File: config.mk
export PLATFORM = asap7
export DESIGN_NAME = rx_huge_page_sched
export DESIGN_NICKNAME = d
export VERILOG_FILES = /design/src/rtl/rx_huge_page_sched.sv
export SDC_FILE = /design/constraint.sdc
export NUM_CORES = 1
export LEC_CHECK = 0
export BUFFER_PORTS_ARGS = -buffer_cell BUFx2_ASAP7_75t_R
export CAP_MARGIN = 40
export CELL_PAD_IN_SITES_DETAIL_PLACEMENT = 1
export CELL_PAD_IN_SITES_GLOBAL_PLACEMENT = 1
export CORE_MARGIN = 1
export CORE_UTILIZATION = 49
export CORNER = BC
export DETAILED_ROUTE_END_ITERATION = 8
export PLACE_DENSITY = 0.9
export SLEW_MARGIN = 20
export SYNTH_ARGS = -nofsm -noshare
export SYNTH_HDL_FRONTEND = slang
export SYNTH_SLANG_ARGS = --single-unit
File: constraint.sdc
# times in ps, capacitances in fF
create_clock -name trn_clk -period 1080 [get_ports trn_clk]
set_input_delay 54 -clock trn_clk [delete_from_list [all_inputs] [get_ports trn_clk]]
set_output_delay 54 -clock trn_clk [all_outputs]
set_load 1 [all_outputs]
File: src/rtl/rx_huge_page_sched.sv
// Ping-pong scheduler for the two driver-supplied RX huge pages: hands out aligned
// per-frame slots from the page being filled and returns each page when it is full or idle.
module rx_huge_page_sched #(
  parameter int unsigned PAGE_LOG2  = 21,
  parameter int unsigned ALIGN_LOG2 = 7,
  parameter logic [15:0] TIMEOUT    = 16'd50000
) (
  input  logic                 trn_clk,
  input  logic                 reset_n,
  input  logic [63:0]          huge_page_addr_1,
  input  logic [63:0]          huge_page_addr_2,
  input  logic                 huge_page_status_1,
  input  logic                 huge_page_status_2,
  output logic                 huge_page_free_1,
  output logic                 huge_page_free_2,
  input  logic                 slot_req,
  input  logic [13:0]          slot_len,
  output logic                 slot_gnt,
  output logic [63:0]          slot_addr,
  output logic                 slot_page,
  input  logic                 wr_idle,
  output logic                 page_close,
  output logic [PAGE_LOG2:0]   page_used_bytes
);

  localparam int unsigned OW = PAGE_LOG2 + 1;
  localparam int unsigned SW = PAGE_LOG2 + 2;
  localparam logic [SW-1:0] PAGE_BYTES = SW'(1) << PAGE_LOG2;
  localparam logic [SW-1:0] ALIGN_MASK = (SW'(1) << ALIGN_LOG2) - SW'(1);

  typedef enum logic [1:0] {
    ST_WAIT,
    ST_ACTIVE,
    ST_DRAIN,
    ST_RELEASE
  } state_t;

  state_t          r_state, w_state_nxt;
  logic            r_cur, w_cur_nxt;
  logic [63:0]     r_base, w_base_nxt;
  logic [OW-1:0]   r_offset, w_offset_nxt;
  logic [15:0]     r_idle, w_idle_nxt;

  logic            r_free_1, w_free_1_nxt;
  logic            r_free_2, w_free_2_nxt;
  logic            r_slot_gnt, w_slot_gnt_nxt;
  logic [63:0]     r_slot_addr, w_slot_addr_nxt;
  logic            r_slot_page, w_slot_page_nxt;
  logic            r_page_close, w_page_close_nxt;
  logic [OW-1:0]   r_used, w_used_nxt;

  logic [SW-1:0]   w_len_ext;
  logic [SW-1:0]   w_rlen;
  logic [SW-1:0]   w_end;
  logic            w_fits;
  logic            w_status_cur;
  logic [63:0]     w_addr_cur;
  logic [16:0]     w_idle_inc;

  // Slot size: length rounded up to the alignment, zero-length frames still take one unit
  assign w_len_ext    = SW'(slot_len);
  assign w_rlen       = (slot_len == 14'd0) ? (ALIGN_MASK + SW'(1))
                                            : ((w_len_ext + ALIGN_MASK) & ~ALIGN_MASK);
  assign w_end        = SW'(r_offset) + w_rlen;
  assign w_fits       = (w_end <= PAGE_BYTES);
  assign w_status_cur = r_cur ? huge_page_status_2 : huge_page_status_1;
  assign w_addr_cur   = r_cur ? huge_page_addr_2 : huge_page_addr_1;
  assign w_idle_inc   = {1'b0, r_idle} + 17'd1;

  assign huge_page_free_1 = r_free_1;
  assign huge_page_free_2 = r_free_2;
  assign slot_gnt         = r_slot_gnt;
  assign slot_addr        = r_slot_addr;
  assign slot_page        = r_slot_page;
  assign page_close       = r_page_close;
  assign page_used_bytes  = r_used;

  always_ff @(posedge trn_clk or negedge reset_n) begin
    if (!reset_n) begin
      r_state      <= ST_WAIT;
      r_cur        <= 1'b0;
      r_base       <= '0;
      r_offset     <= '0;
      r_idle       <= '0;
      r_free_1     <= 1'b0;
      r_free_2     <= 1'b0;
      r_slot_gnt   <= 1'b0;
      r_slot_addr  <= '0;
      r_slot_page  <= 1'b0;
      r_page_close <= 1'b0;
      r_used       <= '0;
    end else begin
      r_state      <= w_state_nxt;
      r_cur        <= w_cur_nxt;
      r_base       <= w_base_nxt;
      r_offset     <= w_offset_nxt;
      r_idle       <= w_idle_nxt;
      r_free_1     <= w_free_1_nxt;
      r_free_2     <= w_free_2_nxt;
      r_slot_gnt   <= w_slot_gnt_nxt;
      r_slot_addr  <= w_slot_addr_nxt;
      r_slot_page  <= w_slot_page_nxt;
      r_page_close <= w_page_close_nxt;
      r_used       <= w_used_nxt;
    end
  end

  always_comb begin
    w_state_nxt      = r_state;
    w_cur_nxt        = r_cur;
    w_base_nxt       = r_base;
    w_offset_nxt     = r_offset;
    w_idle_nxt       = r_idle;
    w_free_1_nxt     = 1'b0;
    w_free_2_nxt     = 1'b0;
    w_slot_gnt_nxt   = 1'b0;
    w_slot_addr_nxt  = '0;
    w_slot_page_nxt  = 1'b0;
    w_page_close_nxt = 1'b0;
    w_used_nxt       = '0;

    case (r_state)
      ST_WAIT: begin
        if (w_status_cur) begin
          w_base_nxt   = w_addr_cur;
          w_offset_nxt = '0;
          w_idle_nxt   = '0;
          w_state_nxt  = ST_ACTIVE;
        end
      end

      ST_ACTIVE: begin
        // A request already answered by the grant on the wire is not re-evaluated
        if (slot_req && !r_slot_gnt) begin
          w_idle_nxt = '0;
          if (w_fits) begin
            w_slot_gnt_nxt  = 1'b1;
            w_slot_addr_nxt = r_base + 64'(r_offset);
            w_slot_page_nxt = r_cur;
            w_offset_nxt    = OW'(w_end);
          end else begin
            w_state_nxt = ST_DRAIN;
          end
        end else if (slot_req) begin
          w_idle_nxt = '0;
        end else if (r_offset != '0) begin
          w_idle_nxt = w_idle_inc[15:0];
          if (w_idle_inc >= {1'b0, TIMEOUT}) begin
            w_state_nxt = ST_DRAIN;
          end
        end
      end

      ST_DRAIN: begin
        if (wr_idle) begin
          w_free_1_nxt     = ~r_cur;
          w_free_2_nxt     = r_cur;
          w_page_close_nxt = 1'b1;
          w_used_nxt       = r_offset;
          w_state_nxt      = ST_RELEASE;
        end
      end

      ST_RELEASE: begin
        w_cur_nxt   = ~r_cur;
        w_state_nxt = ST_WAIT;
      end

      default: w_state_nxt = ST_WAIT;
    endcase
  end

endmodule

File: asap7_excerpts/config.mk
# From asap7/config.mk (excerpt)
# The design's config.mk overrides what is set with ?=.
export DONT_USE_CELLS          = *x1p*_ASAP7* *xp*_ASAP7*
export DONT_USE_CELLS          += SDF* ICG*
export PLACE_DENSITY ?= 0.60
export MIN_ROUTING_LAYER       ?= M2
export MIN_CLK_ROUTING_LAYER   ?= M4
export MAX_ROUTING_LAYER       ?= M7
File: asap7_excerpts/tech.lef
# From asap7/lef/asap7_tech_1x_201209.lef (excerpt)
LAYER M1
  TYPE ROUTING ;
  DIRECTION VERTICAL ;
  PITCH 0.036 ;
  WIDTH 0.018 ;
END M1
LAYER M2
  TYPE ROUTING ;
  DIRECTION HORIZONTAL ;
  WIDTH 0.018 ;
  PITCH 0.045 0.036 ;
END M2
LAYER M3
  TYPE ROUTING ;
  DIRECTION VERTICAL ;
  PITCH 0.036 ;
  WIDTH 0.018 ;
END M3
LAYER M4
  TYPE ROUTING ;
  DIRECTION HORIZONTAL ;
  PITCH 0.048 ;
  WIDTH 0.024 ;
END M4
LAYER M5
  TYPE ROUTING ;
  DIRECTION VERTICAL ;
  PITCH 0.048 ;
  WIDTH 0.024 ;
END M5
LAYER M6
  TYPE ROUTING ;
  DIRECTION HORIZONTAL ;
  PITCH 0.064 ;
  WIDTH 0.032 ;
END M6
LAYER M7
  TYPE ROUTING ;
  DIRECTION VERTICAL ;
  PITCH 0.064 ;
  WIDTH 0.032 ;
  TYPE ROUTING ;
  DIRECTION VERTICAL ;
END M7
# From asap7/lef/asap7sc7p5t_28_R_1x_220121a.lef (excerpt)
SITE asap7sc7p5t
  CLASS CORE ;
  SIZE 0.054 BY 0.270 ;
END asap7sc7p5t
File: asap7_excerpts/setRC.tcl
# From asap7/setRC.tcl (excerpt)
# kohm/um and fF/um, for estimates until the routed wires are extracted.
set_layer_rc -layer M2 -resistance 4.62311E-02 -capacitance 1.84542E-01
set_layer_rc -layer M3 -resistance 3.63251E-02 -capacitance 1.53955E-01
set_layer_rc -layer M4 -resistance 2.03083E-02 -capacitance 1.89434E-01
set_layer_rc -layer M5 -resistance 1.93005E-02 -capacitance 1.71593E-01
set_layer_rc -layer M6 -resistance 1.18619E-02 -capacitance 1.76146E-01
set_layer_rc -layer M7 -resistance 1.25311E-02 -capacitance 1.47030E-01
set_wire_rc -signal -resistance 3.23151E-02 -capacitance 1.73323E-01
set_wire_rc -clock -resistance 5.13971E-02 -capacitance 1.44549E-01
File: asap7_excerpts/cells.lib
/* Excerpt of the cell library that the flow read, with its values unchanged. Cells: for some kinds
   of gate, the type with the most instances after synthesis of run 1. It also covers part of the
   worst setup path after layout of run 1. Delay tables are given for some arcs of that path, cut to
   the rows and columns near its slews and loads. Of an arc's conditions, only those that set its
   delay on the path are kept. Further tables are examples, with their first few index points only.
   All files have the units and conditions of the first. Everything else is left out. */
/* asap7/lib/NLDM/asap7sc7p5t_AO_RVT_FF_nldm_211120.lib.gz */
library (asap7sc7p5t_AO_RVT_FF_nldm_211120) {
  delay_model : table_lookup;
  capacitive_load_unit (1,ff);
  leakage_power_unit : "1pW";
  time_unit : "1ps";
  voltage_unit : "1V";
  nom_temperature : 0;
  nom_voltage : 0.77;
  operating_conditions (PVT_0P77V_0C) {
    process : 1;
    temperature : 0;
    voltage : 0.77;
  }
  lu_table_template (delay_template_7x7_x1) {
    variable_1 : input_net_transition;
    variable_2 : total_output_net_capacitance;
  }
  cell (AO21x2_ASAP7_75t_R) {
    area : 0.10206;
    pin (Y) {
      direction : output;
      function : "(A1 * A2) + (B)";
      timing () {
        related_pin : "B";
        timing_sense : positive_unate;
        timing_type : combinational;
        when : "(!A1 * A2)";
        cell_fall (delay_template_7x7_x1) {
          index_1 ("10, 20, 40");
          index_2 ("1.44, 2.88, 5.76");
          values ( \
            "19.3055, 21.7976, 25.9234", \
            "21.5549, 24.0298, 28.1465", \
            "25.3365, 27.9075, 32.0717" \
          );
        }
      }
    }
    pin (A1) {
      direction : input;
      capacitance : 0.619635;
    }
    pin (A2) {
      direction : input;
      capacitance : 0.635558;
    }
    pin (B) {
      direction : input;
      capacitance : 0.635811;
    }
  }
  cell (AOI21x1_ASAP7_75t_R) {
    area : 0.11664;
    leakage_power () {
      value : 80.7926;
    }
    pin (Y) {
      direction : output;
      function : "(!A1 * !B) + (!A2 * !B)";
    }
    pin (A1) {
      direction : input;
      capacitance : 1.23979;
    }
    pin (A2) {
      direction : input;
      capacitance : 1.08977;
    }
    pin (B) {
      direction : input;
      capacitance : 1.24162;
    }
  }
}
/* asap7/lib/NLDM/asap7sc7p5t_INVBUF_RVT_FF_nldm_220122.lib.gz */
library (asap7sc7p5t_INVBUF_RVT_FF_nldm_211120) {
  cell (INVx1_ASAP7_75t_R) {
    area : 0.04374;
    leakage_power () {
      value : 32.6162;
    }
    pin (Y) {
      direction : output;
      function : "!A";
    }
    pin (A) {
      direction : input;
      capacitance : 0.683716;
    }
  }
}
/* asap7/lib/NLDM/asap7sc7p5t_OA_RVT_FF_nldm_211120.lib.gz */
library (asap7sc7p5t_OA_RVT_FF_nldm_211120) {
  lu_table_template (delay_template_7x7_x1) {
    variable_1 : input_net_transition;
    variable_2 : total_output_net_capacitance;
  }
  power_lut_template (power_template_7x7_x1) {
    variable_1 : input_transition_time;
    variable_2 : total_output_net_capacitance;
  }
  cell (OA211x2_ASAP7_75t_R) {
    area : 0.11664;
    leakage_power () {
      value : 109.87;
    }
    pin (Y) {
      direction : output;
      function : "(A1 * B * C) + (A2 * B * C)";
      internal_power () {
        related_pin : "C";
        when : "(!A1 * A2 * B)";
        rise_power (power_template_7x7_x1) {
          index_1 ("5, 10, 20");
          index_2 ("1.44, 2.88");
          values ( \
            "0.241871, 0.248194", \
            "0.239628, 0.245737", \
            "0.236844, 0.242005" \
          );
        }
      }
    }
    pin (A1) {
      direction : input;
      capacitance : 0.541166;
    }
    pin (A2) {
      direction : input;
      capacitance : 0.570419;
    }
    pin (B) {
      direction : input;
      capacitance : 0.437017;
    }
    pin (C) {
      direction : input;
      capacitance : 0.447261;
    }
  }
  cell (OAI21x1_ASAP7_75t_R) {
    area : 0.11664;
    pin (Y) {
      direction : output;
      function : "(!A1 * !A2) + (!B)";
      timing () {
        related_pin : "A1";
        timing_sense : negative_unate;
        timing_type : combinational;
        cell_rise (delay_template_7x7_x1) {
          index_1 ("10, 20");
          index_2 ("1.44, 2.88");
          values ( \
            "11.0154, 14.7337", \
            "13.9745, 17.9575" \
          );
        }
      }
    }
    pin (A1) {
      direction : input;
      capacitance : 1.23921;
    }
    pin (A2) {
      direction : input;
      capacitance : 1.07892;
    }
    pin (B) {
      direction : input;
      capacitance : 1.37889;
    }
  }
}
/* asap7/lib/NLDM/asap7sc7p5t_SIMPLE_RVT_FF_nldm_211120.lib.gz */
library (asap7sc7p5t_SIMPLE_RVT_FF_nldm_250407) {
  lu_table_template (delay_template_7x7) {
    variable_1 : input_net_transition;
    variable_2 : total_output_net_capacitance;
  }
  cell (AND3x4_ASAP7_75t_R) {
    area : 0.20412;
    pin (Y) {
      direction : output;
      function : "(A * B * C)";
      timing () {
        related_pin : "A";
        timing_sense : positive_unate;
        timing_type : combinational;
        cell_rise (delay_template_7x7) {
          index_1 ("20, 40, 80");
          index_2 ("2.88, 5.76, 11.52");
          values ( \
            "23.0439, 25.983, 30.875", \
            "27.0469, 30.0486, 35.0354", \
            "32.3535, 35.3465, 40.248" \
          );
        }
      }
    }
    pin (A) {
      direction : input;
      capacitance : 1.08526;
    }
    pin (B) {
      direction : input;
      capacitance : 1.04071;
    }
    pin (C) {
      direction : input;
      capacitance : 1.07619;
    }
  }
  cell (NAND2x1_ASAP7_75t_R) {
    area : 0.08748;
    cell_leakage_power : 73.0228;
    leakage_power () {
      value : 73.0228;
    }
    pin (Y) {
      direction : output;
      function : "(!A) + (!B)";
    }
    pin (A) {
      direction : input;
      capacitance : 1.07898;
    }
    pin (B) {
      direction : input;
      capacitance : 1.08055;
    }
  }
  cell (NOR3x2_ASAP7_75t_R) {
    area : 0.2916;
    pin (Y) {
      direction : output;
      function : "(!A * !B * !C)";
      timing () {
        related_pin : "B";
        timing_sense : negative_unate;
        timing_type : combinational;
        cell_rise (delay_template_7x7) {
          index_1 ("5, 10, 20");
          index_2 ("5.76, 11.52, 23.04");
          values ( \
            "14.2421, 21.8284, 36.8954", \
            "15.5365, 23.131, 38.2311", \
            "17.8894, 25.5381, 40.669" \
          );
        }
      }
    }
    pin (A) {
      direction : input;
      capacitance : 2.90047;
    }
    pin (B) {
      direction : input;
      capacitance : 2.83544;
    }
    pin (C) {
      direction : input;
      capacitance : 2.63188;
    }
  }
  cell (OR5x1_ASAP7_75t_R) {
    area : 0.11664;
    pin (Y) {
      direction : output;
      function : "(A) + (B) + (C) + (D) + (E)";
      timing () {
        related_pin : "E";
        timing_sense : positive_unate;
        timing_type : combinational;
        cell_fall (delay_template_7x7) {
          index_1 ("5, 10");
          index_2 ("0.72, 1.44");
          values ( \
            "31.5083, 34.6834", \
            "32.3439, 35.5111" \
          );
        }
      }
    }
    pin (A) {
      direction : input;
      capacitance : 0.56734;
    }
    pin (B) {
      direction : input;
      capacitance : 0.522478;
    }
    pin (C) {
      direction : input;
      capacitance : 0.520474;
    }
    pin (D) {
      direction : input;
      capacitance : 0.52088;
    }
    pin (E) {
      direction : input;
      capacitance : 0.561649;
    }
  }
}
/* asap7/lib/NLDM/asap7sc7p5t_SEQ_RVT_FF_nldm_220123.lib */
library (asap7sc7p5t_SEQ_RVT_FF_nldm_220123) {
  lu_table_template (delay_template_7x7) {
    variable_1 : input_net_transition;
    variable_2 : total_output_net_capacitance;
  }
  power_lut_template (passive_power_template_7x1) {
    variable_1 : input_transition_time;
  }
  cell (DFFASRHQNx1_ASAP7_75t_R) {
    area : 0.37908;
    leakage_power () {
      value : 190.671;
    }
    pin (QN) {
      direction : output;
      function : "IQN";
      timing () {
        related_pin : "CLK";
        timing_sense : non_unate;
        timing_type : rising_edge;
        cell_rise (delay_template_7x7) {
          index_1 ("10, 20, 40");
          index_2 ("11.52, 23.04, 46.08");
          values ( \
            "74.0094, 104.727, 165.441", \
            "76.7139, 107.432, 168.159", \
            "80.6348, 111.372, 172.001" \
          );
        }
      }
    }
    pin (CLK) {
      direction : input;
      capacitance : 0.503152;
      internal_power () {
        when : "(!D * !RESETN * !SETN * !QN)";
        rise_power (passive_power_template_7x1) {
          index_1 ("5, 10");
          values ( \
            "0.3345, 0.32966" \
          );
        }
      }
    }
    pin (D) {
      direction : input;
      capacitance : 0.623429;
    }
    pin (RESETN) {
      direction : input;
      capacitance : 0.802909;
    }
    pin (SETN) {
      direction : input;
      capacitance : 1.16446;
    }
    ff (IQN,IQNN) {
      clear : "!SETN";
      clocked_on : "CLK";
      next_state : "!D";
      preset : "!RESETN";
    }
  }
}
-- Use of the excerpt's cells after synthesis of run 1
- cells by type (cell ; number ; area of all instances (um2)):
    INVx1 ; 195 ; 8.529
    DFFASRHQNx1 ; 182 ; 68.993
    NAND2x1 ; 95 ; 8.311
    OA211x2 ; 86 ; 10.031
    AOI21x1 ; 72 ; 8.398
    OAI21x1 ; 41 ; 4.782
    AND3x4 ; 20 ; 4.082
    OR5x1 ; 6 ; 0.700
    AO21x2 ; 3 ; 0.306
    types not in the excerpt (37) ; 471 ; 50.199
    total ; 1171 ; 164.331

-- Worst setup path after layout of run 1, arc by arc
Loads are pin plus wire capacitance. Wire resistance can move a delay away from a plain table lookup.
- path type: register -> register
- clock arrival at the launching flip-flop: 63.5 ps
- arc by arc (cell ; arc ; edges ; wire delay to the input (ps) ; input transition (ps) ; fanout ; load capacitance (fF) ; cell delay (ps) ; arrival at the output (ps)):
    DFFASRHQNx1 ; CLK->QN ; rise->rise ; 0.0 ; 15.0 ; 10 ; 12.66 ; 77.8 ; 141.3
    AOI211x1 ; B->Y ; rise->fall ; 1.4 ; 86.1 ; 3 ; 3.48 ; 30.9 ; 173.7
    FAx1 ; CI->CON ; fall->rise ; 0.2 ; 42.2 ; 4 ; 3.89 ; 41.7 ; 215.5
    AND4x1 ; D->Y ; rise->rise ; 0.1 ; 62.7 ; 1 ; 1.44 ; 28.8 ; 244.4
    OAI21x1 ; B->Y ; rise->fall ; 0.1 ; 15.3 ; 1 ; 0.66 ; 8.6 ; 253.1
    OA211x2 ; B->Y ; fall->fall ; 0.1 ; 13.5 ; 1 ; 1.29 ; 27.9 ; 281.1
    OAI21x1 ; A1->Y ; fall->rise ; 0.1 ; 11.1 ; 2 ; 2.18 ; 13.2 ; 294.4
    OAI21x1 ; B->Y ; rise->fall ; 0.2 ; 18.8 ; 3 ; 2.97 ; 15.0 ; 309.6
    XNOR2x2 ; B->Y ; fall->fall ; 0.2 ; 24.6 ; 2 ; 1.29 ; 22.3 ; 332.1
    OR5x1 ; E->Y ; fall->fall ; 0.1 ; 8.4 ; 1 ; 0.78 ; 32.3 ; 364.5
    AO21x2 ; B->Y ; fall->fall ; 0.1 ; 11.5 ; 3 ; 3.21 ; 22.4 ; 387.0
    OA31x2 ; A2->Y ; fall->fall ; 0.5 ; 13.0 ; 1 ; 2.91 ; 21.1 ; 408.6
    NOR3x2 ; B->Y ; fall->rise ; 0.2 ; 14.0 ; 14 ; 15.39 ; 27.8 ; 436.6
    BUFx16f ; A->Y ; rise->rise ; 2.3 ; 57.2 ; 34 ; 31.38 ; 25.4 ; 464.3
    AND3x4 ; A->Y ; rise->rise ; 15.6 ; 52.3 ; 1 ; 0.91 ; 26.6 ; 506.5
- data arrival time: 506.6 ps
- data required time: 1130.6 ps
- path slack: 624.1 ps

==> results of run 1 <==
## registers in the layout, indices dropped and copies added, names as in the netlist, 2 cells and up
register / cells
page_used_bytes: 15
slot_addr: 64
r_idle: 16
r_base: 64
r_state: 2
r_offset: 15
## repair_timing
action,CTS,global route
endpoints found under the hold margin,1,0
endpoints found under the setup margin,0,0
hold buffers,2,0
## final cells by class
class	count	area (sq um)	share of cell area, %
multi-input combinational	714	80.53	41.23
sequential	182	68.99	35.32
timing repair buffer	243	19.35	9.905
inverter	195	8.558	4.382
tie	189	8.267	4.232
clock buffer	22	4.316	2.209
tap	134	3.907	2.000
clock inverter	10	1.414	0.7240
## Yosys cell counts (5+ instances only)
cell / count / area share (%)
INVx1: 195 / 5.2
DFFASRHQNx1: 182 / 42
NAND2x1: 95 / 5.1
OA211x2: 86 / 6.1
AOI21x1: 72 / 5.1
BUFx2: 65 / 2.9
AND2x2: 57 / 3.0
AND3x1: 48 / 2.6
OAI21x1: 41 / 2.9
OR3x1: 37 / 2.0
AO21x1: 33 / 1.8
XNOR2x2: 30 / 2.9
XOR2x2: 29 / 2.8
OA21x2: 24 / 1.5
OR4x1: 23 / 1.4
AND3x4: 20 / 2.5
OR2x2: 19 / 1.0
NOR2x1: 17 / 0.90
MAJx2: 14 / 1.1
AO221x1: 9 / 0.80
AO32x1: 7 / 0.50
AND4x1: 6 / 0.37
BUFx6f: 6 / 0.53
OR5x1: 6 / 0.43
AO221x2: 5 / 0.49
## metrics by stage
step | util (%) | power [W]
after floorplan | - | 0.0009894
after global placement | 56.80 | 0.001081
after detailed placement | 57.28 | 0.001095
after CTS | 59.06 | 0.001314
after global routing | 59.16 | 0.001361
final | 59.16 | 0.001317
## worst paths after layout
kind | end | slack (ps) | depth (start not counted)
max | slot_addr[36] | 624 | 14
min | r_base[41] | 12 | 3
max reg2reg | slot_addr[36] | 624 | 14
min reg2reg | r_base[4] | 39 | 1
max in group asynchronous | r_idle[9] | 946 | 5
min in group trn_clk | r_base[16] | 12 | 4
## critical path: cells and delay by family, from the launching register on
kind	cells	cell delay [ps]
AOI/OAI and AO/OA	7	139
xor gates and xnor gates	1	22
adders and majority gates	1	42
buffers and inverters	1	25
DFF	1	78
and+or+nand+nor	4	115
## routing by layer
layer  routed length [um]  vias up  global-route usage [%]
M2                   1192     6613                   22.29
M6                      0        0                       0
M7                      0        -                       0
M1                      -     4455                       -
M5                    159        0                   2.764
M4                    336      160                   3.219
M3                   1967      662                   24.27
## power breakdown
part / switching (W) / leakage, nW / internal [W]
logic: 0.000309 / 77.4 / 0.000340
clock network: 0.000102 / 4.87 / 0.000118
registers: 0.000111 / 20.0 / 0.000337
total: 0.000522 / 102 / 0.000795
## kinds of logic (layout without fill, tap and decap cells)
| group | Yosys count | count (layout) | share of synthesized area (%) |
|---|---|---|---|
| buffers and inverters | 273 | 470 | 9.121 |
| AOI/OAI and AO/OA | 298 | 298 | 21.36 |
| other | 2 | 189 | 0.05323 |
| xor gates and xnor gates | 61 | 61 | 5.971 |
| DFF | 182 | 182 | 41.98 |
| adders and majority gates | 15 | 15 | 1.242 |
| and+or+nand+nor | 340 | 340 | 20.27 |
==> key figures, run 1 <==
Status
  – Status: finished clean

Critical path
  – Setup crit start kind: flop
  – Crit path from: r_offset[7]
  – WP data required: around 1100 ps
  – CP arrival: between 500 and 600 ps
  – CP most frequent cell: OAI21x1
  – Critical path type: flop to flop
  – Crit-path max cell delay: 78 ps
  – Cell Chain, Critical Path: AOI211x1 -> FAx1 -> AND4x1 -> OAI21x1 -> OA211x2 -> OAI21x1 -> OAI21x1 -> XNOR2x2 -> OR5x1 -> AO21x2 -> OA31x2 -> NOR3x2 -> BUFx16f -> AND3x4
  – Slowest cell on the critical path: DFFASRHQNx1
  – Crit path max fanout: 34
  – Crit path capture type: flop
  – R2R Path Start: r_offset[7]

Placed design
  – # port buffers: approximately 230
  – DP Worst Slack: 577.2 ps
  – Placed Cells: 1654
  – Area after DPL: approximately 190 sq um
  – Post-DP HPWL: between 2000 and 3000 um
  – Routability cong.: between 0.5 and 0.6

Clock network
  – Clock Pin Slew Worst Setup and Hold Paths: ~15 ps
  – CTS tree: done
  – Max clock buf depth: 2
  – CTS Buf Count: 17
  – Clock latency on the worst-skew pair: approximately 66 ps
  – Clock Sinks: between 150 and 200
  – H-tree lvl count: 4
  – Post-CTS Setup Bufs: 0
  – Post-CTS Resized: 0
  – Root Driver: BUFx4

Finish
  – FILL cells: roughly 2400
  – Most common cell after layout, fill and taps aside: BUFx2
  – Layout cell share with drive strength beyond 1: between 30% and 40%
  – Post-route insts no fill: around 1700
  – Layout Nets: 1691
  – # diodes: 0
  – Commonest cells after routing, fill and taps aside: 233 x BUFx2, 194 x INVx1, 182 x DFFASRHQNx1, 182 x TIEHIx1, 95 x NAND2x1
  – Area grow syn2layout: 18.86%
  – Final instance area: between 150 and 200 sq um

Yosys
  – Seq/Total Area, Yosys: between 40% and 50%
  – Synthesized area: about 160 sq um
  – Synth Flop Type: DFFASRHQNx1
  – FF+latch count, synth: approximately 180
  – Average cell area after synthesis: 0.1403 sq um
  – Synth cell types: 46
  – Post-Synthesis Cells: ~1200
  – Ys async rst share: 100.0%
  – Ys Warns: 1

Floorplan
  – Die area: around 410 sq um
  – Die H: 20.31 um
  – Core Box Area: roughly 330 sq um
  – Starting Density: roughly half
  – Die extent in x: ~20 um
  – Boundary Pins: 239
  – Std-Cell Rows: 67

Timing
  – Fmax: 2193 MHz
  – Setup violations, final: 0
  – Fin. max-slew vios: 0
  – Final setup margin: approximately 620 ps
  – Final worst-path cycle share: a little over two fifths
  – RSZ-0062 raised after global routing: no
  – Fin Hold WS: between 10 and 15 ps
  – Relative slew slack: between 20% and 30%
  – Final Critical Period: 455.9 ps
  – Total negative setup slack: 0 ps
  – Final hold violation count: 0
  – Slew @ Worst Pin: about 230 ps
  – Skew final: slightly above 7 ps

GRT
  – Vias in the first global route: about 11000
  – Global-route wire length before repair: roughly 5800 um
  – Largest net degree at the start of global routing: 77
  – GRT overflow: 0
  – Total track usage: about 11%

Drt
  – Avg Vias per Cell: slightly above 7
  – Residual DRC: 0
  – Final WL: 3656 um
  – Final ANT Viol Nets: 0
  – Vias: approximately 12000
  – Routed len/inst: around 2.2 um
  – Drt pass-1 iters: 4
  – DRT iter0 DRCs: ~260

Pwr
  – Power Density: 6745 nW/um^2
  – Max VDD drop: roughly 2.2 mV
  – Leakage: about 100 nW

Job
  – Max Cap Violations: 0

Hold path
  – HP Class: input pin to asynchronous set/reset pin
Note: power is estimated with default switching activity, not from simulation.
==> inputs of run 2 (changes only) <==
--- a/config.mk
+++ b/config.mk
@@ -10,10 +10,10 @@
 export CELL_PAD_IN_SITES_DETAIL_PLACEMENT = 1
 export CELL_PAD_IN_SITES_GLOBAL_PLACEMENT = 1
 export CORE_MARGIN = 1
-export CORE_UTILIZATION = 49
+export CORE_UTILIZATION = 41
 export CORNER = BC
 export DETAILED_ROUTE_END_ITERATION = 8
-export PLACE_DENSITY = 0.9
+export PLACE_DENSITY = 0.81
 export SLEW_MARGIN = 20
 export SYNTH_ARGS = -nofsm -noshare
 export SYNTH_HDL_FRONTEND = slang
==> constraint.sdc (replaced) <==
# times in ps, capacitances in fF
create_clock -name trn_clk -period 379 [get_ports trn_clk]
set_input_delay 18.95 -clock trn_clk [delete_from_list [all_inputs] [get_ports trn_clk]]
set_output_delay 18.95 -clock trn_clk [all_outputs]
set_load 1 [all_outputs]
==> run 2 against run 1 <==
Effect of this change: clock power grew to 2.8 times the previous value; first-iteration DRC count up 13%; worst hold slack worse by 11 ps; flip-flop and latch count is the same; clock-buffer cell count is 2 higher; routed wire length up 27%; die area is 18% higher; cell count rose by 22%; design area rose by 14%; non-clock buffer count is 362 higher; critical path depth unchanged; global-route usage grew 0.80 points; critical endpoint is now slot_addr[31].
==> key figures, run 2 (synthesized netlist as in run 1, its figures left out) <==
Critical path
  – R2R Path Start: r_offset[7]
  – Slowest cell on the critical path: DFFASRHQNx1
  – Crit path max fanout: 7
  – Register-to-register setup slack: between 6 and 7 ps
  – Setup crit start kind: flop
  – Cell Chain, Critical Path: AOI211x1 -> FAx1 -> AND4x1 -> OAI21x1 -> OA211x2 -> OAI21x1 -> AO221x1 -> XOR2x2 -> OR5x1 -> AO21x2 -> OA21x2 -> NOR3x2 -> BUFx6f -> OA211x2
  – Buffers & Inverters on Critical Path: 1
  – Crit-path max cell delay: approximately 48 ps
  – Critical path type: flop to flop
  – CP arrival: roughly 420 ps
  – WP data required: roughly 430 ps
  – Reg2Reg Depth: 14
  – Top delay family on crit path: compound AO/OA/AOI/OAI gates
  – CP Depth: 14
  – R2R Path End: slot_addr[31]
  – Crit path capture type: flop

Timing
  – Final hold violation count: 0
  – Fmax: between 2000 and 3000 MHz
  – Setup violations, final: 0
  – Relative slew slack: approximately 46%
  – Final Critical Period: ~370 ps
  – Total negative setup slack: 0 ps
  – Fin Hold WS: a little over 0.8 ps
  – Fin. max-slew vios: 0
  – Final worst-path cycle share: around 100%
  – Skew final: 5.308 ps
  – Final setup margin: between 6 and 7 ps
  – Slew @ Worst Pin: 174.2 ps
  – RSZ-0062 raised after global routing: yes

Clock network
  – Post-CTS Setup Bufs: 0
  – Clock Sinks: approximately 180
  – CTS tree: done
  – Max clock buf depth: 2
  – Clock Pin Slew Worst Setup and Hold Paths: around 14 ps
  – CTS Buf Count: 17
  – Clock latency on the worst-skew pair: 67 ps
  – H-tree lvl count: 4
  – Root Driver: BUFx4

Placed design
  – # port buffers: roughly 230
  – Post-DP HPWL: roughly 3000 um
  – Area after DPL: between 150 and 200 sq um
  – Placed Cells: 1716
  – DP Worst Slack: -44.63 ps
  – Routability cong.: 0.5612

Finish
  – Area grow syn2layout: 35.47%
  – # diodes: 0
  – Final instance area: between 200 and 250 sq um
  – Layout cell share with drive strength beyond 1: between 40% and 50%
  – Commonest cells after routing, fill and taps aside: 546 x BUFx2, 194 x INVx1, 182 x DFFASRHQNx1, 182 x TIEHIx1, 94 x NAND2x1
  – Post-route insts no fill: approximately 2100
  – Most common cell after layout, fill and taps aside: BUFx2
  – Layout Nets: approximately 2100

Drt
  – Routed len/inst: between 2 and 2.5 um
  – Final WL: between 4000 and 5000 um
  – Avg Vias per Cell: roughly 6.7
  – Drt pass-1 iters: 4
  – M2 Wirelength: approximately 1600 um
  – Vias: between 10000 and 15000
  – Final ANT Viol Nets: 0
  – WL M3: roughly 2500 um
  – DRT iter0 DRCs: 296
  – Routed wl M4: between 300 and 400 um
  – Residual DRC: 0

Job
  – Max Cap Violations: 0

Floorplan
  – Core Box Area: between 300 and 400 sq um
  – Std-Cell Rows: between 70 and 80
  – Boundary Pins: ~240
  – Starting Density: between 40% and 50%
  – Die extent in x: ~22 um
  – Die H: between 20 and 25 um
  – Die area: around 480 sq um

GRT
  – Vias in the first global route: roughly 14000
  – GRT overflow: 0
  – Global-route wire length before repair: about 7200 um
  – Largest net degree at the start of global routing: 70
  – Total track usage: 11.64%

Pwr
  – Power Density: approximately 19000 nW/um^2
  – Max VDD drop: 5.927 mV
  – Leakage: between 100 and 150 nW

Status
  – Status: finished clean

Hold path
  – HP Class: input pin to asynchronous set/reset pin
-- run 2: routing by layer --
metal / GRT usage [%] / vias up / share of wire, %
M1: - / 5181 / -
M2: 23.67 / 7754 / 34
M3: 26.26 / 701 / 54
M4: 2.641 / 191 / 7.2
M5: 3.762 / 0 / 4.3
M6: 0 / 0 / 0
M7: 0 / - / 0
-- run 2: layout make-up --
class,instances,area [sq um]
multi-input cells,715,81.14
clock inverters,7,0.9040
flip-flops and latches,182,68.99
inverters,195,8.558
repair buffers,605,46.04
well taps,146,4.257
clock buffers,24,4.461
tie cells,189,8.267
fillers,2956,171.2
-- run 2: worst max-delay path by stage --
stage	start	to
global route	r_offset[7]	slot_addr[31]
floorplan	slot_len[0]	slot_addr[45]
detailed placement	slot_len[0]	slot_addr[38]
finish	r_offset[7]	slot_addr[31]
CTS	r_offset[7]	slot_addr[31]
global placement	slot_len[0]	r_offset[16]
-- run 2: worst min-delay path: stages --
cell and delay (ps):
BUFx2 10, BUFx2 12, BUFx2 12, BUFx4 29
-- run 2: timing repair --
| action | CTS | global route |
|---|---|---|
| resized for setup | 0 | 11 |
| hold buffers | 310 | 3 |
| endpoints found under the setup margin | 0 | 30 |
| endpoints found under the hold margin | 127 | 3 |
-- run 2: through the flow --
step / power, W / util (%)
after CTS: 0.004118 / 56.30
after global routing: 0.004311 / 56.53
after global placement: 0.003153 / 49.12
after floorplan: 0.002831 / -
final: 0.004173 / 56.53
after detailed placement: 0.003182 / 49.20
-- run 2: power breakdown --
part	internal [W]	leakage, nW	switching [W]
clock	0.000338	4.73	0.000283
sequential	0.000961	20.0	0.000294
combinational	0.00125	97.5	0.00104
total	0.00255	122	0.00162
==> inputs of run 3 (changes only) <==
--- a/config.mk
+++ b/config.mk
@@ -13,7 +13,7 @@
 export CORE_UTILIZATION = 41
 export CORNER = BC
 export DETAILED_ROUTE_END_ITERATION = 8
-export PLACE_DENSITY = 0.81
+export PLACE_DENSITY_LB_ADDON = 0.1
 export SLEW_MARGIN = 20
 export SYNTH_ARGS = -nofsm -noshare
 export SYNTH_HDL_FRONTEND = slang
==> run 3 against run 2 <==
Effect of this change: core utilization fell by 0.30 points; non-clock buffer count fell by 21; sequential power about the same; design area is 0.52% lower; fmax is 1.3% higher; critical path depth unchanged; flip-flop and latch count is the same; register-to-register slack improved by 5 ps; largest cell class unchanged; highest routed layer unchanged.
==> key figures, run 3 (synthesized netlist as in run 1, its figures left out) <==
Clock network
  – Max clock buf depth: 2
  – Post-CTS Setup Bufs: 0
  – CTS Buf Count: 17
  – Clock latency on the worst-skew pair: ~67 ps
  – Clock Sinks: between 150 and 200
  – H-tree lvl count: 4
  – Root Driver: BUFx4
  – Clock Pin Slew Worst Setup and Hold Paths: between 15 and 20 ps
  – CTS tree: done

Finish
  – # diodes: 0
  – FILL cells: between 2000 and 3000
  – Register Area: about 69 sq um
  – Post-route insts no fill: between 2000 and 2500
  – Layout cell share with drive strength beyond 1: about half
  – Layout Nets: around 2000
  – Commonest cells after routing, fill and taps aside: 526 x BUFx2, 194 x INVx1, 182 x DFFASRHQNx1, 182 x TIEHIx1, 94 x NAND2x1
  – Most common cell after layout, fill and taps aside: BUFx2
  – Multi-input logic area: about 80 sq um
  – Area grow syn2layout: 34.76%
  – Final instance area: between 200 and 250 sq um

GRT
  – Vias in the first global route: 13095
  – GRT overflow: 0
  – Total track usage: 10.77%
  – Global-route wire length before repair: roughly 6700 um
  – Largest net degree at the start of global routing: 90

Drt
  – Final ANT Viol Nets: 0
  – Drt pass-1 iters: 4
  – Routed len/inst: roughly 2.1 um
  – Vias: around 13000
  – Residual DRC: 0
  – DRT iter0 DRCs: between 200 and 300
  – Final WL: around 4300 um
  – Avg Vias per Cell: around 6.5

Timing
  – Fin. max-slew vios: 0
  – Final hold violation count: 0
  – Final setup margin: 11.48 ps
  – Final worst-path cycle share: 96.97%
  – Slew @ Worst Pin: between 150 and 200 ps
  – Skew final: about 5.7 ps
  – Fin Hold WS: approximately 0.32 ps
  – RSZ-0062 raised after global routing: yes
  – Relative slew slack: approximately two fifths
  – Setup violations, final: 0
  – Final Critical Period: roughly 370 ps
  – Fmax: 2721 MHz

Placed design
  – Routability cong.: between 0.5 and 0.6
  – # port buffers: 231
  – Area after DPL: approximately 190 sq um
  – DP Worst Slack: -34.22 ps
  – Placed Cells: ~1700
  – Post-DP HPWL: 2914 um

Pwr
  – Max VDD drop: ~5.5 mV
  – Power Density: about 19000 nW/um^2
  – Leakage: 120.9 nW

Critical path
  – Crit path capture type: flop
  – WP data required: 429 ps
  – CP arrival: around 420 ps
  – R2R Path Start: r_offset[7]
  – Setup crit start kind: flop
  – Critical path type: flop to flop
  – Crit path from: r_offset[7]
  – Crit path max fanout: 13

Floorplan
  – Die H: 22.02 um
  – Core Box Area: just under 400 sq um
  – Boundary Pins: ~240
  – Starting Density: around two fifths
  – Die extent in x: approximately 22 um
  – Std-Cell Rows: between 70 and 80
  – Die area: 484.9 sq um

Status
  – Status: finished clean

Job
  – Max Cap Violations: 0

Hold path
  – Hold Path Origin: huge_page_addr_2[49]
  – HP Class: input pin to flop
## run 3: per-layer routing
| metal | GRT usage (%) | wire [um] | vias up |
|---|---|---|---|
| M7 | 0 | 0 | - |
| M6 | 0 | 0 | 0 |
| M5 | 2.678 | 148 | 0 |
| M4 | 2.778 | 285 | 165 |
| M3 | 23.49 | 2220 | 609 |
| M2 | 23.34 | 1627 | 7439 |
| M1 | - | - | 5137 |
## run 3: power breakdown
part | switching (W) | internal (W)
clock network | 0.000307 | 0.000313
logic | 0.00102 | 0.00124
registers | 0.000278 | 0.000960
## run 3: metrics by stage
step                      utilization, %  TNS, ps  total power [W]
after CTS                          55.91        0         0.004101
after detailed placement           49.04    -2058         0.003171
final                              56.23        0         0.004120
after floorplan                        -    -1535         0.002831
after global routing               56.23  -0.5077         0.004274
after global placement             49.04    -1703         0.003151
## run 3: worst paths after layout
path / to / slack (ps) / depth (start not counted)
hold / removal: r_base[49] / 0.3 / 6
setup / recovery: r_offset[15] / 11 / 14
min in group asynchronous: r_base[57] / 11 / 5
max in group asynchronous: r_cur / 290 / 7
setup reg to reg: r_offset[15] / 11 / 14
hold reg to reg: r_idle[13] / 44 / 1
## run 3: final cells by class
| class | count | area share, % |
|---|---|---|
| clock buffers | 20 | 1.764 |
| well taps | 146 | 1.922 |
| tie cells | 189 | 3.733 |
| multi-input cells | 714 | 36.50 |
| inverters | 195 | 3.865 |
| flip-flops and latches | 182 | 31.15 |
| clock inverters | 12 | 0.8361 |
| repair buffers | 584 | 20.23 |
## run 3: worst max-delay path, stage by stage (launching register included)
cell	delay (ps)
DFFASRHQNx1	47
AOI211x1	17
FAx1	27
AND4x1	27
OAI21x1	8
OA211x2	27
OAI21x1	13
AO221x1	21
XOR2x2	21
OR5x1	27
AO21x2	22
OA31x2	21
NOR3x2	18
BUFx3	27
AO221x2	26
## run 3: repair_timing
item                                   in CTS  in global routing
setup endpoints to repair                   0                 11
resized for setup                           0                  1
endpoints found under the hold margin     144                  7
hold buffers                              292                  3
